File: src/rtl/vga_pkg.sv
// Shared types and default geometry for the VGA framebuffer path.
package vga_pkg;

    localparam int unsigned H_ACTIVE_DEF = 640;
    localparam int unsigned V_ACTIVE_DEF = 480;

    typedef struct packed {
        logic [7:0] r;
        logic [7:0] g;
        logic [7:0] b;
    } pixel_t;

    typedef enum logic [1:0] {
        IDLE  = 2'd0,
        FETCH = 2'd1,
        DONE  = 2'd2
    } fetch_state_e;

endpackage

File: src/rtl/vga_pixel_fifo.sv
// Synchronous show-ahead pixel FIFO with flush and occupancy count.
module vga_pixel_fifo #(
    parameter int unsigned DEPTH = 16,
    parameter int unsigned WIDTH = 24
) (
    input  logic                         clk,
    input  logic                         reset,
    input  logic                         flush_i,
    input  logic                         push_i,
    input  logic [WIDTH-1:0]             push_data_i,
    input  logic                         pop_i,
    output logic [WIDTH-1:0]             head_o,
    output logic                         valid_o,
    output logic [$clog2(DEPTH+1)-1:0]   count_o
);

    localparam int unsigned AW    = $clog2(DEPTH);
    localparam int unsigned CNT_W = $clog2(DEPTH + 1);

    logic [WIDTH-1:0] mem_q [DEPTH];
    logic [AW-1:0]    wr_ptr_q;
    logic [AW-1:0]    rd_ptr_q;
    logic [CNT_W-1:0] count_q;
    logic             pop_ok;

    // A pop on an empty FIFO is ignored.
    assign pop_ok  = pop_i && (count_q != '0);
    assign valid_o = (count_q != '0);
    assign count_o = count_q;
    // Head reads as zero when empty so flushed or stale entries never show.
    assign head_o  = valid_o ? mem_q[rd_ptr_q] : '0;

    // Pointer and occupancy tracking; flush empties the FIFO in one cycle.
    always_ff @(posedge clk) begin
        if (reset || flush_i) begin
            wr_ptr_q <= '0;
            rd_ptr_q <= '0;
            count_q  <= '0;
        end else begin
            if (push_i) begin
                wr_ptr_q <= wr_ptr_q + AW'(1);
            end
            if (pop_ok) begin
                rd_ptr_q <= rd_ptr_q + AW'(1);
            end
            count_q <= count_q + CNT_W'(push_i) - CNT_W'(pop_ok);
        end
    end

    // Pixel storage; contents only become visible through a valid head.
    always_ff @(posedge clk) begin
        if (push_i) begin
            mem_q[wr_ptr_q] <= push_data_i;
        end
    end

endmodule

File: src/rtl/vga_fb_arbiter.sv
// Framebuffer port arbiter: deadline-bound scanout prefetch vs best-effort writer.
module vga_fb_arbiter
    import vga_pkg::*;
#(
    parameter int unsigned H_ACTIVE   = H_ACTIVE_DEF,
    parameter int unsigned V_ACTIVE   = V_ACTIVE_DEF,
    parameter int unsigned ADDR_W     = 19,
    parameter int unsigned DATA_W     = 24,
    parameter int unsigned FIFO_DEPTH = 16,
    parameter int unsigned LOW_WATER  = 8,
    parameter int unsigned READ_LAT   = 2
) (
    input  logic              clk,
    input  logic              reset,
    input  logic              frame_start,
    input  logic              pix_rd,
    output logic [DATA_W-1:0] pix_data,
    output logic              pix_valid,
    output logic              underrun,
    input  logic              wr_valid,
    output logic              wr_ready,
    input  logic [ADDR_W-1:0] wr_addr,
    input  logic [DATA_W-1:0] wr_data,
    output logic              mem_en,
    output logic              mem_we,
    output logic [ADDR_W-1:0] mem_addr,
    output logic [DATA_W-1:0] mem_wdata,
    input  logic [DATA_W-1:0] mem_rdata
);

    localparam int unsigned CNT_W = $clog2(FIFO_DEPTH + 1);
    localparam int unsigned INF_W = $clog2(READ_LAT + 1);
    localparam int unsigned CR_W  = $clog2(FIFO_DEPTH + READ_LAT + 1);
    localparam logic [ADDR_W-1:0] LAST_ADDR = ADDR_W'(H_ACTIVE * V_ACTIVE - 1);

    fetch_state_e        state_q;
    logic [ADDR_W-1:0]   fetch_addr_q;
    logic [READ_LAT-1:0] vld_q;
    logic [READ_LAT-1:0] vld_d;
    logic                underrun_q;

    logic [CNT_W-1:0]    fifo_count;
    logic [INF_W-1:0]    inflight;
    logic [CR_W-1:0]     credit;
    logic                eligible;
    logic                disp_rd;
    logic                wr_gnt;
    logic                restart;
    logic                fifo_push;

    // A new frame_start during fetch restarts the frame from address 0.
    assign restart   = frame_start && (state_q == FETCH);
    assign fifo_push = vld_q[READ_LAT-1] && !restart;
    assign underrun  = underrun_q;

    // Outstanding reads plus buffered pixels bound how far ahead we may fetch.
    always_comb begin
        inflight = '0;
        for (int i = 0; i < READ_LAT; i++) begin
            inflight = inflight + INF_W'(vld_q[i]);
        end
        credit = CR_W'(fifo_count) + CR_W'(inflight);
    end

    // Per-cycle grant: urgent display, then writer, then opportunistic display.
    always_comb begin
        eligible  = (state_q == FETCH) && (credit < CR_W'(FIFO_DEPTH));
        disp_rd   = !reset && eligible && ((credit < CR_W'(LOW_WATER)) || !wr_valid);
        wr_gnt    = !reset && wr_valid && !disp_rd;
        wr_ready  = wr_gnt;
        mem_en    = disp_rd || wr_gnt;
        mem_we    = wr_gnt;
        mem_addr  = '0;
        mem_wdata = '0;
        if (disp_rd) begin
            mem_addr = fetch_addr_q;
        end else if (wr_gnt) begin
            mem_addr  = wr_addr;
            mem_wdata = wr_data;
        end
    end

    // Read-latency tag pipeline: new display reads enter at bit 0.
    always_comb begin
        vld_d    = '0;
        vld_d[0] = disp_rd;
        for (int i = 1; i < READ_LAT; i++) begin
            vld_d[i] = vld_q[i-1];
        end
    end

    // Fetch sequencer, read tags and sticky underrun flag.
    always_ff @(posedge clk) begin
        if (reset) begin
            state_q      <= IDLE;
            fetch_addr_q <= '0;
            vld_q        <= '0;
            underrun_q   <= 1'b0;
        end else begin
            vld_q <= restart ? '0 : vld_d;
            if (pix_rd && !pix_valid) begin
                underrun_q <= 1'b1;
            end
            case (state_q)
                IDLE, DONE: begin
                    if (frame_start) begin
                        state_q      <= FETCH;
                        fetch_addr_q <= '0;
                    end
                end
                FETCH: begin
                    if (restart) begin
                        fetch_addr_q <= '0;
                    end else if (disp_rd) begin
                        fetch_addr_q <= fetch_addr_q + ADDR_W'(1);
                        if (fetch_addr_q == LAST_ADDR) begin
                            state_q <= DONE;
                        end
                    end
                end
                default: state_q <= IDLE;
            endcase
        end
    end

    vga_pixel_fifo #(
        .DEPTH (FIFO_DEPTH),
        .WIDTH (DATA_W)
    ) u_fifo (
        .clk         (clk),
        .reset       (reset),
        .flush_i     (restart),
        .push_i      (fifo_push),
        .push_data_i (mem_rdata),
        .pop_i       (pix_rd),
        .head_o      (pix_data),
        .valid_o     (pix_valid),
        .count_o     (fifo_count)
    );

endmodule

File: config.mk
export PLATFORM = asap7
export DESIGN_NAME = vga_fb_arbiter
export DESIGN_NICKNAME = d
export VERILOG_FILES = /design/src/rtl/vga_pkg.sv /design/src/rtl/vga_pixel_fifo.sv /design/src/rtl/vga_fb_arbiter.sv
export SDC_FILE = /design/constraint.sdc
export NUM_CORES = 1
export LEC_CHECK = 0
export BUFFER_PORTS_ARGS = -buffer_cell BUFx2_ASAP7_75t_R
export CAP_MARGIN = 20
export CORE_MARGIN = 2
export CORE_UTILIZATION = 42
export CORNER = TC
export DETAILED_ROUTE_END_ITERATION = 8
export SLEW_MARGIN = 0
export SYNTH_ARGS = -nofsm -noshare
export SYNTH_HDL_FRONTEND = slang
export SYNTH_SLANG_ARGS = --single-unit
File: constraint.sdc
# times in ps, capacitances in fF
create_clock -name clk -period 450 [get_ports clk]
set_input_delay 90 -clock clk [delete_from_list [all_inputs] [get_ports clk]]
set_output_delay 90 -clock clk [all_outputs]
set_load 2 [all_outputs]
* Word-level counts from Yosys, hierarchy flattened *
Memories as Yosys holds them, arrays and structs flattened. A register that Yosys moved wholly into a read port is not among the register bits.
Index checks and enable logic that the tools add are counted.
W data, S select, Z words.

word-level totals
  register bits after elaboration = 37
  RAM bits = 384
  input bits = 72
  output and inout bits = 72
  logic and storage cells = 67
  memories = 1

memories
  name          words  width  rd ports  clocked after Yosys merged registers in  write ports  line                  text
  u_fifo.mem_q  16     24     1         1                                        1            vga_pixel_fifo.sv:20  logic [WIDTH-1:0] mem_q [DEPTH];

operators by class
  $add $sub $neg = 7
  order comparisons = 2
  equal/unequal tests = 8
  multiplexer cells = 18
  reductions and logical operators = 24

operators with widths
  cell                     count
  $mux W19                 5
  $mux W24                 3
  $pmux W19 S2             1
  $add A19 B1 Y19 const B  1
  $eq A19 B19 Y1 const B   1
  $logic_and A1 B1 Y1      9
  $add A4 B1 Y4 const B    2
  $mux W2                  4
  $mux W4                  2
  $ne A2 B2 Y1 const B     3
  $add A5 B1 Y5            1
  $add A5 B2 Y5            1
  $logic_not A1 Y1         5
  $lt A5 B4 Y1 const B     1
  $lt A5 B5 Y1 const B     1
  $reduce_bool A5 Y1       1
  $sub A5 B1 Y5            1
  $pmux W2 S2              1
  $reduce_and A4 Y1        1
  $reduce_or A2 Y1         2
  $logic_or A1 B1 Y1       3
  $ne A3 B3 Y1 const B     1
  $reduce_and A3 Y1        1
  $add A1 B1 Y2            1
  6 further kinds          7

* Depth between registers and ports, before layout *
Gate-level depths: netlist of the first run.

  depth in word-level cells = 10
  gate-level depth with buffers = 12
  gate-level depth less buffers = 11

* Modules after synthesis *
A second synthesis of the first run with hierarchy kept.

unflattened totals
  cells, all modules = 2360
  area, all modules = 292.344 um^2

by module, submodules not included
  module          times used  cells an instance  area an instance (um^2)  sequential area each (um^2)
  vga_pixel_fifo  1           2113               265.166                  116.932
  vga_fb_arbiter  1           247                27.177                   6.998

* Least setup slack after synthesis of the first run *
OpenSTA, ideal clock, no wires.

  kind = register to register
  from = reg u_fifo.count_q[3] (netlist: u_fifo.count_o[3])
  to = reg u_fifo.count_q[4] (netlist: u_fifo.count_o[4])
  library setup time = 17.2 ps
  arrival = 366.2 ps
  data required time = 432.8 ps
  setup slack = 66.6 ps
  stages on the path, launching flop included = 13
  buffers on the path = 1
  cell sequence = DFFHQNx1 > NAND2x1 > OR4x1 > BUFx2 > NAND2x1 > OA21x2 > OR2x2 > FAx1 > INVx1 > OR3x1 > OA21x2 > XOR2x2 > AND2x2

between the ends
  cells in the longest elaborated chain, start to end = 3

RTL lines
  what                                                                   line                  text
  from (decl)                                                            vga_pixel_fifo.sv:23  logic [CNT_W-1:0] count_q;
  from (signal assigned)                                                 vga_pixel_fifo.sv:46  count_q <= count_q + CNT_W'(push_i) - CNT_W'(pop_ok);
  parallel branches: the longest is 2 deep, another holds $add A5 B1 Y5  --
  $sub A5 B1 Y5 *                                                        vga_pixel_fifo.sv:46

Every way passes the cells marked *.
A chain may end at the register's enable or synchronous reset.

==> metrics.csv, run 1 <==
metric,value,unit
arrival,394,ps
nFillCells,3303,
hp-start,reset,
drive_above_1_share,28.6,%
antenna_cells,0,
fmax,2.06,GHz
first_pass_iters,4,
violations,negative setup slack,
gp_congestion,0.539,
cts.sinks,425,
fin_cells,2731,
fin_ws,-34.3,ps
yosysSeqAreaShare,42.1,%
syn2layout_area_growth,13.1,%
die_h,30.5,microns
grt_pass1_wl,10.4,mm
root_buffer,BUFx8,
path_clk_slew,16,ps
ff2ff_path_depth,12,
core-area,692,sq um
start_util,42.6,%
cts_made_buffers,25,
period_share,108,%
intPower,2.50,mW
clkPwrFrac,25.8,%
critPathRequiredTime,360,ps
r2r-start,u_fifo.count_o[1],
rrSetupSlack,59,ps
synthTopCellsByArea,"DFFHQNx1 42%, NAND2x1 8.9%, NOR2x1 8.9%",
grt_overflow,0,
drv_cap,0,
setup_viol_count_final,59,
io_pins,144,
wl_per_cell,2.58,microns
ant_nets,0,
die-area,929,sq um
swShare,29.0,%
hold_viol,0,
period_minus_slack,484,ps
drv_slew,0,
fin_nets,2542,
cts_max_level,1,
clk_latency,99,ps
holdPathEnd,fetch_addr_q[17],
syn_area_per_cell,0.123,sq um
dp.cells,2629,
critPathLaunchType,flop,
track_usage,8.68,%
crit_fanout,64,
dpl.hpwl,3.85,mm
grt_pass1_vias,18500,
slew_headroom,43.5,%
crit_type,flop to output port,
endpoint_kind,output port,
peakVddDrop,5.24,mV
numPortBuffers,143,
synth_cell_type_count,32,
reg2reg_to,u_fifo.count_o[4],
syn-cell-area,294,sq um
drtIter0Drc,411,
wl,7.05,mm
combPwrFrac,37.6,%
status,"finished, violations left",
hold_class,input pin to flop,
worst_pin_slew,181,ps
synth_top_area_cell,DFFHQNx1,
rsz0062_at_grt,yes,
ctsHoldBuffers,0,
ys.warnings.count,1,
cts_tree,done,
synth_seq_cells,425,
p_leak,325,nW
synth_top_area_share,42.1,%
grt_max_degree,65,
die_w,30.5,microns
p_switching,1.02,mW
syn_inst,2396,
worstHoldPathCells,3,
vias,20700,
syn_nets,2469,
setup_tns,-1187,ps
drcViolationCount,0,
skew,11.1,ps
rows,97,
cts_buffer_depth,3,
p_per_area,10600,nW/um^2
via_per_inst,7.58,
sequentialPowerShare,36.7,%
## metal layers
layer	track usage [%]	wire length (microns)	part of all wire, %
M6	0	0	0
M2	20.5	2850	40
M7	0	0	0
M5	1.69	204	2.9
M3	17.8	3380	48
M4	2.02	610	8.7
## per-stage QoR
stage | power (mW) | utilization [%] | setup slack (ps) | cell area [sq um] | hold slack, ps
after CTS | 3.51 | 47.6 | -31.8 | 329 | 24.0
final | 3.53 | 48.2 | -34.3 | 333 | 31.6
after floorplan | 2.24 | - | 66.6 | 294 | 55.7
after global routing | 3.63 | 48.2 | -45.2 | 333 | 27.2
after global placement | 2.45 | 43.9 | 50.9 | 303 | 57.2
after detailed placement | 2.46 | 43.9 | 43.4 | 303 | 57.8
## power groups by stage
stage                     Clock (mW)  Combinational, mW  Sequential, mW
after floorplan                    0              0.918            1.32
after global placement             0               1.12            1.33
after detailed placement           0               1.13            1.33
after CTS                      0.919               1.30            1.29
after global routing           0.949               1.38            1.30
final                          0.909               1.33            1.29
## kinds of logic (layout without fill, tap and decap cells)
logic type	Yosys count	in the layout	synth area share, %
AOI/OAI and AO/OA	673	673	23.3
xor gates and xnor gates	8	8	0.436
adders and majority gates	2	2	0.114
buffers and inverters	438	527	8.62
DFF	425	425	42.1
and+or+nand+nor	850	853	25.4
## synth_stat cells
master,number
AND2x2,32
AND3x1,68
AND4x1,4
AND5x1,1
AO21x1,297
AO22x1,20
AO31x2,1
AO32x1,1
AOI211x1,1
AOI21x1,6
BUFx2,187
BUFx3,17
DFFHQNx1,425
FAx1,1
INVx1,233
INVx2,1
MAJx2,1
NAND2x1,301
NOR2x1,301
OA211x2,200
OA21x2,133
OA221x2,1
OA31x2,1
OAI21x1,11
OAI22x1,1
OR2x2,7
OR2x6,1
OR3x1,117
OR4x1,15
OR5x1,3
XNOR2x2,4
XOR2x2,4
## flip-flops by register name (all words and copies together), names as in the netlist, named ones only
register         cells
vld_q                2
fetch_addr_q        19
u_fifo.count_o       5
u_fifo.mem_q       384
u_fifo.rd_ptr_q      4
state_q              2
underrun             1
u_fifo.wr_ptr_q      4
## cells in the final DEF (no fill, tap or decap), types with 8 or more instances in the layout
cell      count
BUFx6f       93
BUFx3        34
OA21x2      133
AO22x2       18
INVx1       231
OAI21x1      11
NOR2x1      301
BUFx12f      28
NAND2x1     295
AND3x1       68
OA211x2     200
BUFx16f      27
AND2x4       24
BUFx2        83
OR3x1       116
BUFx4f       11
OR4x1        15
DFFHQNx1    422
AO21x1      297
AND2x2        8
## area by class of cell
cell class	instances	area (sq um)	share of cell area, %
clock buffer	43	10.8	3.25
clock inverter	3	0.569	0.171
inverter	234	10.3	3.09
multi-input combinational	1536	148	44.3
sequential	425	124	37.2
tap	243	7.09	2.13
timing repair buffer	247	32.8	9.84
## worst max path at each step
stage                              endpoint               from
after floorplan           u_fifo.count_o[4]  u_fifo.count_o[3]
after global placement        mem_wdata[14]           wr_valid
after detailed placement      mem_wdata[22]           wr_valid
after CTS                       pix_data[0]               flop
after global routing            pix_data[0]               flop
final                           pix_data[7]               flop
## what timing repair did
| item | 4_1_cts | 5_1_grt |
|---|---|---|
| endpoints found under the setup margin | 70 | 71 |
| setup buffers | 21 | 6 |
| gates resized for setup | 215 | 79 |
| endpoints found under the hold margin | 0 | 0 |
| gates cloned | 25 | 8 |
| pin swaps | 75 | 49 |
## worst max-delay path, stage by stage (launching register included)
cell,delay [ps]
DFFHQNx3,77
BUFx12f,28
BUFx16f,30
OA211x2,45
OR3x1,29
AND3x1,21
OA21x2,26
BUFx6f,18
No activity file was read; power rests on OpenSTA's default activity.
==> run 2: changes to the inputs <==
Settings changed: ABC_AREA set to 1, CORE_UTILIZATION 42 to 50, PLACE_DENSITY set to 0.7.
==> run 2 against run 1 <==
Against the previous run:
- the flow still finishes with violations (negative setup slack)
- sequential share of layout area is 1.4 points higher
- total power shrank 13%
- synthesized cell count decreased by 4.3%
- first-iteration DRC count rose by 22%
- critical path type unchanged
- largest cell class unchanged
- critical endpoint is now pix_data[20]
==> metrics.csv, run 2 <==
metric,value,unit,change
hold_class,input pin to flop,,unchanged
p_leak,333,nW,was 325 nW
setup_viol_count_final,70,,was 59
critPathLaunchType,flop,,unchanged
path_clk_slew,19,ps,was 16 ps
ys.warnings.count,1,,unchanged
cts_max_level,1,,unchanged
p_per_area,9600,nW/um^2,was 10600 nW/um^2
dp.cells,2453,,was 2629
p_switching,944,uW,was 1.02 mW
m2Wirelength,2.70,mm,was 2.85 mm
ant_nets,0,,unchanged
drive_above_1_share,17.8,%,was 28.6%
cts_tree,done,,unchanged
largest_register_ffs,384,,unchanged
start_util,50.9,%,was 42.6%
crit_type,flop to output port,,unchanged
syn_area_per_cell,0.127,sq um,was 0.123 sq um
synth_seq_cells,425,,unchanged
ff_latch_area,124,sq um,about the same
rsz0062_at_grt,yes,,unchanged
track_usage,10.3,%,was 8.68%
drtIter0Drc,503,,was 411
synth.most_common_cell,AO21x1,,was DFFHQNx1
async_reset_ff_share,0,%,unchanged
cts_buffer_depth,3,,unchanged
grt_overflow,0,,unchanged
setup_tns,-1580,ps,was -1187 ps
yosysSeqAreaShare,42.5,%,was 42.1%
antenna_cells,0,,unchanged
combPwrFrac,34.2,%,was 37.6%
status,"finished, violations left",,unchanged
arrival,398,ps,was 394 ps
dr_wl_m4,811,microns,was 610 microns
clk_latency,98,ps,was 99 ps
dpl.hpwl,3.77,mm,was 3.85 mm
swShare,30.6,%,was 29.0%
die_h,28.1,microns,was 30.5 microns
wl_per_cell,2.83,microns,was 2.58 microns
worst_pin_slew,172,ps,was 181 ps
cts_made_buffers,23,,was 25
hold_viol,0,,unchanged
grt_max_degree,53,,was 65
period_minus_slack,488,ps,was 484 ps
slew_headroom,46.2,%,was 43.5%
sequentialPowerShare,40.4,%,was 36.7%
via_per_inst,8.06,,was 7.58
r2r-start,vld_q[1],,was u_fifo.count_o[1]
syn_inst,2294,,was 2396
numPortBuffers,143,,unchanged
timing.hold.ws,31.4,ps,was 31.6 ps
cts.sinks,425,,unchanged
clkPwrFrac,25.4,%,was 25.8%
drv_cap,0,,unchanged
critPathRequiredTime,360,ps,about the same
skew,12.6,ps,was 11.1 ps
top_register,u_fifo.mem_q,,unchanged
root_buffer,BUFx8,,unchanged
crit_fanout,5,,was 64
ctsHoldBuffers,0,,unchanged
fin_nets,2441,,was 2542
dr_wl_m3,3.46,mm,was 3.38 mm
ys.flop_type,DFFHQNx1,,unchanged
hp-start,frame_start,,was reset
dp_slack,38.3,ps,was 43.4 ps
vias,20600,,was 20700
first_pass_iters,5,,was 4
synth_top_area_share,42.5,%,was 42.1%
synth_top_area_cell,DFFHQNx1,,unchanged
drcViolationCount,0,,unchanged
core-area,572,sq um,was 692 sq um
synthTopCellsByArea,"DFFHQNx1 43%, AO21x1 27%, NOR2x1 12%",,"was DFFHQNx1 42%, NAND2x1 8.9%, NOR2x1 8.9%"
wl,7.24,mm,was 7.05 mm
fin_cells,2559,,was 2731
grt_pass1_vias,18400,,was 18500
peakVddDrop,4.18,mV,was 5.24 mV
multi_input_area,149,sq um,was 148 sq um
syn_nets,2367,,was 2469
fin_util,56.1,%,was 48.2%
gp_congestion,0.554,,was 0.539
period_share,108,%,about the same
die-area,792,sq um,was 929 sq um
fin_ws,-37.8,ps,was -34.3 ps
fmax,2.05,GHz,was 2.06 GHz
netlist_top_cells_count,"908 x AO21x1, 425 x DFFHQNx1, 400 x NOR2x1, 121 x BUFx2, 82 x NAND2x1",,"was 425 x DFFHQNx1, 301 x NAND2x1, 301 x NOR2x1, 297 x AO21x1, 233 x INVx1"
nFillCells,2750,,was 3303
violations,negative setup slack,,unchanged
rows,88,,was 97
syn2layout_area_growth,10.3,%,was 13.1%
grt_pass1_wl,10.5,mm,was 10.4 mm
intPower,2.14,mW,was 2.50 mW
drv_slew,0,,unchanged
die_w,28.1,microns,was 30.5 microns
io_pins,144,,unchanged
endpoint_kind,output port,,unchanged
final_common_cell,AO21x1,,was DFFHQNx1
synth_cell_type_count,32,,unchanged
final_cell_mix,"908 x AO21x1, 420 x DFFHQNx1, 387 x NOR2x1, 82 x NAND2x1, 79 x BUFx2",,"was 422 x DFFHQNx1, 301 x NOR2x1, 297 x AO21x1, 295 x NAND2x1, 231 x INVx1"
syn-cell-area,291,sq um,was 294 sq um
==> run 2: critical path: stages, from the launching register on <==
cell and delay [ps]:
DFFHQNx3 92, BUFx6f 34, BUFx16f 27, AO21x1 21
AO21x1 23, AO21x1 22, AO21x1 24, AOI21x1 20
BUFx3 29
==> run 2: per-layer routing <==
| metal | vias to the layer above | part of all wire (%) | GRT usage [%] |
|---|---|---|---|
| M4 | 187 | 11 | 1.85 |
| M2 | 11200 | 37 | 24.7 |
| M1 | 7889 | - | - |
| M3 | 1363 | 48 | 21.2 |
| M5 | 0 | 3.6 | 2.04 |
| M6 | 0 | 0 | 0 |
| M7 | - | 0 | 0 |
==> run 2: area by class of cell <==
| cell class | instances | share of cell area (%) |
|---|---|---|
| flip-flops and latches | 425 | 38.6 |
| repair inverters | 1 | 0.0272 |
| clock inverters | 3 | 0.163 |
| repair buffers | 245 | 9.66 |
| inverters | 49 | 0.749 |
| clock buffers | 37 | 2.70 |
| well taps | 176 | 1.60 |
| multi-input cells | 1623 | 46.5 |
==> run 2: cells by family (layout without fill, tap and decap cells) <==
kind of cell	after synthesis	in the layout	share of synthesized area [%]
buffers and inverters	253	335	7.14
DFF	425	425	42.5
and+or+nand+nor	586	593	18.2
adders and majority gates	1	1	0.0701
xor gates and xnor gates	7	7	0.385
AOI/OAI and AO/OA	1022	1022	31.6
==> run 2: what timing repair did <==
item / in CTS / in global routing
gates resized for setup: 186 / 66
endpoints found under the setup margin: 70 / 70
cloned: 24 / 9
pin swaps: 64 / 40
setup buffers: 20 / 16
==> run 2: power groups by stage <==
stage          Sequential (mW)  Combinational [mW]  Clock, mW
6_report                  1.25                1.06      0.782
5_1_grt                   1.25                1.10      0.816
3_5_place_dp              1.29               0.853          0
2_1_floorplan             1.28               0.694          0
3_3_place_gp              1.29               0.849          0
4_1_cts                   1.25               0.994      0.784
==> run 2: path summary, 6_finish.rpt <==
kind | to | slack [ps] | cells after the start
max | pix_data[20] | -38 | 8
min | state_q[1] | 31 | 3
max reg2reg | u_fifo.mem_q[4][3] | 90 | 8
min reg2reg | flop | 60 | 2
==> run 2: metrics by stage <==
stage                     power (mW)  instance area [sq um]
after floorplan                 1.97                    291
after global placement          2.14                    294
after detailed placement        2.14                    294
after CTS                       3.03                    315
after global routing            3.16                    321
final                           3.09                    321
